$ cat src/rtl/fifo_pkg.sv
// Shared constants and helpers for the sync_fifo_flex FIFO and its storage RAM.
package fifo_pkg;

  localparam int unsigned DEF_DATA_WIDTH    = 8;
  localparam int unsigned DEF_ADDR_WIDTH    = 8;
  localparam int unsigned DEF_AEMPTY_THRESH = 2;

  function automatic int unsigned clog2(input int unsigned n);
    int unsigned r;
    r = 0;
    for (int i = 0; i < 32; i++) begin
      if ((32'd1 << i) < n) r = i + 1;
    end
    return r;
  endfunction

  // Occupancy counter needs one extra bit so that DEPTH itself is representable.
  function automatic int unsigned cnt_width(input int unsigned addr_width);
    return addr_width + 1;
  endfunction

  function automatic int unsigned def_afull_thresh(input int unsigned addr_width);
    return (32'd1 << addr_width) - 2;
  endfunction

endpackage

$ cat src/rtl/fifo_sdp_ram.sv
// Simple dual-port RAM: one write port, one read port with a registered output.
module fifo_sdp_ram import fifo_pkg::*; #(
  parameter int unsigned DATA_WIDTH = 8,
  parameter int unsigned DEPTH      = 256
) (
  input  logic                      i_clk,
  input  logic                      i_rst,
  input  logic                      i_we,
  input  logic [clog2(DEPTH)-1:0]   i_waddr,
  input  logic [DATA_WIDTH-1:0]     i_wdata,
  input  logic                      i_re,
  input  logic [clog2(DEPTH)-1:0]   i_raddr,
  output logic [DATA_WIDTH-1:0]     o_rdata
);

  logic [DATA_WIDTH-1:0] r_mem [DEPTH];
  logic [DATA_WIDTH-1:0] r_rdata;

  always_ff @(posedge i_clk) begin
    if (i_we) r_mem[i_waddr] <= i_wdata;
  end

  always_ff @(posedge i_clk or posedge i_rst) begin
    if (i_rst) begin
      r_rdata <= '0;
    end else if (i_re) begin
      r_rdata <= r_mem[i_raddr];
    end
  end

  assign o_rdata = r_rdata;

endmodule

$ cat src/rtl/sync_fifo_flex.sv
// Single-clock FIFO with thresholds, occupancy count, sticky error flags and flush.
// Define SYNC_FIFO_FLEX_FWFT_EN for first-word-fall-through read mode.
module sync_fifo_flex import fifo_pkg::*; #(
  parameter int unsigned DATA_WIDTH    = DEF_DATA_WIDTH,
  parameter int unsigned ADDR_WIDTH    = DEF_ADDR_WIDTH,
  parameter int unsigned AFULL_THRESH  = def_afull_thresh(ADDR_WIDTH),
  parameter int unsigned AEMPTY_THRESH = DEF_AEMPTY_THRESH
) (
  input  logic                  i_clk,
  input  logic                  i_rst,
  input  logic                  i_clr,
  input  logic                  i_wr_en,
  input  logic [DATA_WIDTH-1:0] i_wr_data,
  output logic                  o_wr_full,
  output logic                  o_wr_afull,
  output logic                  o_wr_overflow,
  input  logic                  i_rd_en,
  output logic [DATA_WIDTH-1:0] o_rd_data,
  output logic                  o_rd_valid,
  output logic                  o_rd_empty,
  output logic                  o_rd_aempty,
  output logic                  o_rd_underflow,
  output logic [ADDR_WIDTH:0]   o_data_count
);

  localparam int unsigned DEPTH = 32'd1 << ADDR_WIDTH;
  localparam int unsigned CW    = cnt_width(ADDR_WIDTH);

  localparam logic [CW-1:0] CNT_FULL   = CW'(DEPTH);
  localparam logic [CW-1:0] CNT_AFULL  = CW'(AFULL_THRESH);
  localparam logic [CW-1:0] CNT_AEMPTY = CW'(AEMPTY_THRESH);

  logic [ADDR_WIDTH-1:0] r_wr_ptr;
  logic [ADDR_WIDTH-1:0] r_rd_ptr;
  logic [CW-1:0]         r_count;
  logic                  r_full;
  logic                  r_afull;
  logic                  r_overflow;
  logic                  r_empty;
  logic                  r_aempty;
  logic                  r_underflow;
  logic                  r_rd_valid;

  logic                  w_wr_ok;
  logic                  w_rd_ok;
  logic [CW-1:0]         w_count_d;
  logic                  w_empty_d;
  logic                  w_valid_d;
  logic                  w_ram_we;
  logic                  w_ram_re;
  logic [DATA_WIDTH-1:0] w_ram_rdata;

  // Acceptance is decided from the registered (pre-edge) flags only.
  assign w_wr_ok  = i_wr_en & ~r_full;
  assign w_rd_ok  = i_rd_en & ~r_empty;
  assign w_ram_we = w_wr_ok & ~i_clr;

  always_comb begin
    w_count_d = r_count;
    case ({w_wr_ok, w_rd_ok})
      2'b10:   w_count_d = r_count + CW'(1);
      2'b01:   w_count_d = r_count - CW'(1);
      default: w_count_d = r_count;
    endcase
  end

`ifdef SYNC_FIFO_FLEX_FWFT_EN
  // Two-stage prefetch: RAM output register (stage 1) feeds the output register (stage 2).
  logic [CW-1:0]         r_ram_cnt;
  logic                  r_s1;
  logic [DATA_WIDTH-1:0] r_dout;
  logic                  w_s2_load;
  logic [CW-1:0]         w_ram_cnt_d;

  always_comb begin
    w_s2_load   = r_s1 & (~r_rd_valid | w_rd_ok);
    w_ram_re    = (r_ram_cnt != '0) & (~r_s1 | w_s2_load) & ~i_clr;
    w_valid_d   = w_s2_load | (r_rd_valid & ~w_rd_ok);
    w_empty_d   = ~w_valid_d;
    w_ram_cnt_d = r_ram_cnt;
    case ({w_wr_ok, w_ram_re})
      2'b10:   w_ram_cnt_d = r_ram_cnt + CW'(1);
      2'b01:   w_ram_cnt_d = r_ram_cnt - CW'(1);
      default: w_ram_cnt_d = r_ram_cnt;
    endcase
  end

  always_ff @(posedge i_clk or posedge i_rst) begin
    if (i_rst) begin
      r_ram_cnt <= '0;
      r_s1      <= 1'b0;
      r_dout    <= '0;
    end else if (i_clr) begin
      r_ram_cnt <= '0;
      r_s1      <= 1'b0;
    end else begin
      r_ram_cnt <= w_ram_cnt_d;
      r_s1      <= w_ram_re | (r_s1 & ~w_s2_load);
      if (w_s2_load) r_dout <= w_ram_rdata;
    end
  end

  assign o_rd_data = r_dout;
`else
  always_comb begin
    w_ram_re  = w_rd_ok & ~i_clr;
    w_valid_d = w_rd_ok;
    w_empty_d = (w_count_d == '0);
  end

  assign o_rd_data = w_ram_rdata;
`endif

  always_ff @(posedge i_clk or posedge i_rst) begin
    if (i_rst) begin
      r_wr_ptr    <= '0;
      r_rd_ptr    <= '0;
      r_count     <= '0;
      r_full      <= 1'b0;
      r_afull     <= (CNT_AFULL == '0);
      r_overflow  <= 1'b0;
      r_empty     <= 1'b1;
      r_aempty    <= 1'b1;
      r_underflow <= 1'b0;
      r_rd_valid  <= 1'b0;
    end else if (i_clr) begin
      r_wr_ptr    <= '0;
      r_rd_ptr    <= '0;
      r_count     <= '0;
      r_full      <= 1'b0;
      r_afull     <= (CNT_AFULL == '0);
      r_overflow  <= 1'b0;
      r_empty     <= 1'b1;
      r_aempty    <= 1'b1;
      r_underflow <= 1'b0;
      r_rd_valid  <= 1'b0;
    end else begin
      if (w_wr_ok)  r_wr_ptr <= r_wr_ptr + ADDR_WIDTH'(1);
      if (w_ram_re) r_rd_ptr <= r_rd_ptr + ADDR_WIDTH'(1);
      r_count     <= w_count_d;
      r_full      <= (w_count_d == CNT_FULL);
      r_afull     <= (w_count_d >= CNT_AFULL);
      r_aempty    <= (w_count_d <= CNT_AEMPTY);
      r_empty     <= w_empty_d;
      r_rd_valid  <= w_valid_d;
      r_overflow  <= r_overflow | (i_wr_en & r_full);
      r_underflow <= r_underflow | (i_rd_en & r_empty);
    end
  end

  fifo_sdp_ram #(
    .DATA_WIDTH (DATA_WIDTH),
    .DEPTH      (DEPTH)
  ) u_ram (
    .i_clk   (i_clk),
    .i_rst   (i_rst),
    .i_we    (w_ram_we),
    .i_waddr (r_wr_ptr),
    .i_wdata (i_wr_data),
    .i_re    (w_ram_re),
    .i_raddr (r_rd_ptr),
    .o_rdata (w_ram_rdata)
  );

  assign o_wr_full      = r_full;
  assign o_wr_afull     = r_afull;
  assign o_wr_overflow  = r_overflow;
  assign o_rd_valid     = r_rd_valid;
  assign o_rd_empty     = r_empty;
  assign o_rd_aempty    = r_aempty;
  assign o_rd_underflow = r_underflow;
  assign o_data_count   = r_count;

endmodule

$ cat config.mk
export PLATFORM = ihp-sg13g2
export DESIGN_NAME = sync_fifo_flex
export DESIGN_NICKNAME = d
export VERILOG_FILES = /design/src/rtl/fifo_pkg.sv /design/src/rtl/fifo_sdp_ram.sv /design/src/rtl/sync_fifo_flex.sv
export SDC_FILE = /design/constraint.sdc
export NUM_CORES = 2
export LEC_CHECK = 0
export BUFFER_PORTS_ARGS = -buffer_cell sg13g2_buf_1
export CAP_MARGIN = 40
export CORE_UTILIZATION = 35
export CTS_CLUSTER_DIAMETER = 100
export DETAILED_ROUTE_END_ITERATION = 7
export HOLD_SLACK_MARGIN = 0.12
export PLACE_DENSITY = 0.47
export SYNTH_ARGS = -nofsm -noshare
export SYNTH_HDL_FRONTEND = slang
export SYNTH_SLANG_ARGS = --single-unit
$ cat constraint.sdc
create_clock -name i_clk -period 2.7 [get_ports i_clk]
set_clock_uncertainty 0.05 [all_clocks]
set_input_delay 0.54 -clock i_clk [delete_from_list [all_inputs] [get_ports i_clk]]
set_output_delay 0.54 -clock i_clk [all_outputs]
set_load 0.1 [all_outputs]
**Word-level counts from Yosys, hierarchy flattened**

Memory sizes are Yosys's and may differ from the RTL's. A register that Yosys moved wholly into a read port is not among the register bits.
Cells that the tools add are included.

- Register bits after elaboration: 32
- Bits in writable memories: 2048
- Bits of input ports: 13
- Output and inout bits: 24
- Word-level logic and storage cells: 49
- Memories kept: 1

- $add $sub $neg: 4
- $lt $le $gt $ge: 2
- Equality and inequality tests: 3
- Muxes and demuxes: 15
- Bitwise operators: 11
- Reductions and logical operators: 3

Memory list:

| memory | words | bits a word | read ports | clocked after Yosys merged registers in | wr ports | line | RTL |
|---|---|---|---|---|---|---|---|
| u_ram.r_mem | 256 | 8 | 1 | 1 | 1 | fifo_sdp_ram.sv:16 | `logic [DATA_WIDTH-1:0] r_mem [DEPTH];` |

Operators by type and width:

| kind | number |
|---|---|
| $mux W8 | 4 |
| $pmux W9 S2 | 1 |
| $add A8 B1 Y8 const B | 2 |
| $add A9 B1 Y9 const B | 1 |
| $eq A9 B9 Y1 const B | 1 |
| $ge A9 B8 Y1 const B | 1 |
| $le A9 B2 Y1 const B | 1 |
| $logic_not A9 Y1 | 1 |
| $mux W1 | 9 |
| $mux W9 | 1 |
| $sub A9 B1 Y9 const B | 1 |
| $and A1 B1 Y1 | 6 |
| $reduce_bool A2 Y1 | 2 |
| $not A1 Y1 | 3 |
| $eq A2 B1 Y1 const B | 1 |
| $eq A2 B2 Y1 const B | 1 |
| $or A1 B1 Y1 | 2 |

**Depth between registers and ports, before layout**

- Depth in word-level cells: 6
- Mapped depth: 12
- Depth with buffers taken out: 8

**Cells and area by module**

A second synthesis with hierarchy kept.

- Cell total of the unflattened synthesis: 6626
- Area total of the unflattened synthesis: 181798.6 sq um

Modules (own cells, without submodules):

| module | instances | cells an instance | area an instance (sq um) | seq. area each (sq um) |
|---|---|---|---|---|
| fifo_sdp_ram | 1 | 6447 | 178679.9 | 100721.0 |
| sync_fifo_flex | 1 | 179 | 3118.7 | 1567.6 |

**Least setup slack after synthesis**

Ideal clock, no wire load.

- Path type: reg-to-reg
- Start point: register r_count[2] (netlist: o_data_count[2])
- End point: register r_full (netlist: o_wr_full)
- Library setup time: 0.119 ns
- Arrival: 1.598 ns
- Data required time: 2.531 ns
- Slack: 0.934 ns
- Stages on the path, launching flop included: 11
- Path buffers: 2
- Clock period less this slack: 1.766 ns
- Cell sequence: dfrbpq_1 > buf_4 > nand4_1 > buf_1 > nor3_1 > a22oi_1 > xnor2_1 > nand4_1 > nor3_2 > nor2b_2 > nor2b_2

- Longest elaborated chain between the ends: 4
- Elaborated cells on any way between the ends: 5
- Classes of those cells: add/sub (2); eq/ne (1); mux (2)

Ends and longest elaborated chain:

| item | line | RTL |
|---|---|---|
| start, declared | sync_fifo_flex.sv:35 | `logic [CW-1:0] r_count;` |
| start signal, assigned | sync_fifo_flex.sv:140 | `r_count <= w_count_d;` |
| $sub A9 B1 Y9 / $add A9 B1 Y9 (equally long branches) | sync_fifo_flex.sv:62, sync_fifo_flex.sv:61 |  |
| $pmux W9 S2 (*) | sync_fifo_flex.sv:60 | `case ({w_wr_ok, w_rd_ok})` |
| $eq A9 B9 Y1 (*) | sync_fifo_flex.sv:141 | `r_full <= (w_count_d == CNT_FULL);` |
| $mux W1 (*) | sync_fifo_flex.sv:126 | `end else if (i_clr) begin` |
| end signal, assigned | sync_fifo_flex.sv:141 |  |
| end, declared | sync_fifo_flex.sv:36 | `logic r_full;` |

Every way passes the cells marked *; elsewhere a longest branch is shown, timed or not.
A chain may end at the register's enable or synchronous reset.

==> flow_metrics.env <==
export IMPL_synth_ff_type="dfrbpq_1"
export IMPL_max_vdd_ir_drop_mv=14.9
export IMPL_taps=0
export IMPL_grt_usage_pct=9.84
export IMPL_cp_slowest_stage_delay_ns=0.53
export IMPL_critPathMostFrequentCell="a21o_1"
export IMPL_arrival_ns=2.91
export IMPL_cpLargestDelayFamily="compound AO/OA/AOI/OAI gates"
export IMPL_htree_levels=6
export IMPL_cp_start_kind="flop"
export IMPL_cp_end_kind="flop"
export IMPL_cts_sinks=2088
export IMPL_grt_pass1_vias=65252
export IMPL_path_buf_inv=3
export IMPL_syn_avg_cell_area_um2=26.8
export IMPL_layout_commonest_cell="mux2_1"
export IMPL_routabilityCongestion=0.468
export IMPL_hp_start="o_wr_overflow"
export IMPL_cts_root_buf="buf_16"
export IMPL_cp_max_fo=8
export IMPL_worst_pin_slew_ns=0.715
export IMPL_ant_nets=0
export IMPL_dp_hpwl_um=339000
export IMPL_cts_setup_buffers=0
export IMPL_via_per_inst=6.20
export IMPL_clkSlewWorstSetupHoldPaths_ns=0.03
export IMPL_clock_latency_ns=0.47
export IMPL_post_synth_num_cell_types=37
export IMPL_holdWs_ns=0.229
export IMPL_status="finished, final reports clean"
export IMPL_metal2_length_um=220000
export IMPL_area_growth_pct=18.5
export IMPL_overflow=0
export IMPL_die_x_um=754
export IMPL_maxCapViolCount=0
export IMPL_antenna_found_initial=7
export IMPL_wl_metal4_um=8380
export IMPL_drc_errors=0
export IMPL_final_nets=9562
export IMPL_crit_chain="buf_8 > buf_1 > nor2_1 > buf_1 > a221oi_1 > a221oi_1 > o21ai_1 > a21o_1 > a21o_1 > a21o_1"
export IMPL_clock_path_buffers=4
export IMPL_hold_path_class="reg2reg"
export IMPL_finalSetupTns_ns=0
export IMPL_maxSlewViolCount=0
export IMPL_ys_warn_count=1
export IMPL_timing_rr_start="r_rd_ptr[2]"
export IMPL_grt_pass1_wl_um=613000
export IMPL_io_pins=37
export IMPL_die_area_um2=568000
export IMPL_first_pass_iters=5
export IMPL_fin_crit_sh_pct=96.4
export IMPL_coreArea_um2=513000
export IMPL_power_leakage_nw=20100
export IMPL_die_y_um=754
export IMPL_cts_buffers=336
export IMPL_fmax_mhz=384
export IMPL_drive_gt1_share_pct=8.59
export IMPL_rows=189
export IMPL_grt_max_degree=9
export IMPL_io_buffers=36
export IMPL_min_period_ns=2.60
export IMPL_cts_tree="built"
export IMPL_yosysSeqAreaShare_pct=56.5
export IMPL_startpoint="r_rd_ptr[2]"
export IMPL_wl_um=446000
export IMPL_synth_area_um2=181000
export IMPL_wl_metal3_um=217000
export IMPL_wl_per_cell_um=46.5
export IMPL_finalSetupViolCount=0
export IMPL_worst_setup_path_type="reg2reg"
export IMPL_vias=59541
export IMPL_required_ns=3.01
export IMPL_power_density_nw_per_um2=367
export IMPL_drt_iter0_drc=2797
export IMPL_layout_common_cells="2123 x mux2_1, 2088 x dfrbpq_1, 2048 x tiehi, 814 x buf_1, 500 x mux4_1"
export IMPL_rsz0062_at_grt="no"
export IMPL_crit_slowest_cell="a221oi_1"
export IMPL_max_slew_margin_rel_pct=71.5
export IMPL_drv_fanout=0
export IMPL_hold_viol_final=0
export IMPL_start_util_pct=35.2
export IMPL_ys_ff_latch=2088
export IMPL_syn_instance_count=6745
-- cell families (layout without fill, tap and decap cells) --
family	Yosys count	count (layout)	share of synthesized area, %
AO/OA/AOI/OAI	372	372	2.16
other	1	2050	0.00401
XOR/XNOR	24	24	0.193
buffers and inverters	844	1654	5.58
AND/OR/NAND/NOR	793	793	3.70
multiplexers	2623	2623	31.8
flip-flops	2088	2088	56.5
-- registers in the layout, indices dropped and copies added, names as in the netlist --
name and count:
r_wr_ptr 8, o_rd_underflow 1, o_rd_empty 1, o_wr_overflow 1
o_rd_valid 1, u_ram.r_mem 2048, o_data_count 9, o_rd_aempty 1
u_ram.o_rdata 8, r_rd_ptr 8, o_wr_afull 1, o_wr_full 1
-- Yosys cell counts (21+ instances only) --
master | number | share of area [%]
buf_1 | 274 | 1.1
a21o_1 | 21 | 0.15
a221oi_1 | 69 | 0.55
and2_1 | 34 | 0.17
mux4_1 | 500 | 11
buf_8 | 122 | 1.6
buf_4 | 219 | 1.8
nor3_1 | 39 | 0.20
nand3_1 | 85 | 0.43
nand2b_1 | 155 | 0.78
dfrbpq_1 | 2088 | 57
a22oi_1 | 48 | 0.29
mux2_1 | 2123 | 21
nor2_1 | 106 | 0.43
nand2_1 | 282 | 1.1
buf_2 | 209 | 1.0
a21oi_1 | 44 | 0.22
o21ai_1 | 190 | 0.95
-- through the flow --
stage	total power [mW]	utilization (%)	cells	worst slack (ns)	cell area, um2
finish	78.6	41.8	9604	0.0964	214000
global route	80.3	41.8	9602	0.00763	214000
CTS	78.7	41.8	9602	0.102	214000
detailed placement	47.8	38.3	9208	0.109	197000
global placement	47.8	38.3	9203	0.142	197000
floorplan	46.6	-	8792	0.934	196000
-- final timing paths --
| kind | to | slack, ns | cells past startpoint |
|---|---|---|---|
| max | u_ram.o_rdata[7] | 0.1 | 10 |
| min | o_wr_overflow | 0.23 | 2 |
| max reg2reg | u_ram.o_rdata[7] | 0.1 | 10 |
| min reg2reg | o_wr_overflow | 0.23 | 2 |
| max in group asynchronous | u_ram.o_rdata[5] | 1.16 | 5 |
| min in group asynchronous | o_wr_afull | 0.70 | 3 |
-- power breakdown --
| group | total [mW] | switching [mW] | internal [mW] |
|---|---|---|---|
| Sequential | 42.4 | 0.133 | 42.3 |
| Clock | 31.1 | 10.4 | 20.7 |
| Combinational | 5.06 | 2.56 | 2.50 |
| Total | 78.6 | 13.1 | 65.5 |
-- cell type report --
cell class              instances  area, um2
tie cells                    2048      14900
inverters                      19        103
clock buffers                 385      17500
diodes                          2       10.9
flip-flops and latches       2088     102000
multi-input cells            3812      68500
fillers                     29445     299000
clock inverters                 6       50.8
repair buffers               1244      11100
-- repair_timing --
item / 4_1_cts / 5_1_grt
setup endpoints to repair: 0 / 1
endpoints found under the hold margin: 5 / 0
hold buffers: 3 / 0
gates resized for setup: 0 / 2
-- tightest hold or removal path, cell delays in order, from the launching register on --
cell and delay (ns):
dfrbpq_1 0.17, a21oi_1 0.04, nor2_1 0.03
-- routing by layer --
| metal | up-vias | part of all wire (%) | GRT usage [%] |
|---|---|---|---|
| Metal5 | - | 0.24 | 0.0769 |
| Metal4 | 39 | 1.9 | 0.186 |
| Metal3 | 780 | 49 | 17.5 |
| Metal2 | 28421 | 49 | 21.9 |
| Metal1 | 30301 | - | - |
Note: power is estimated with default switching activity, not from simulation.
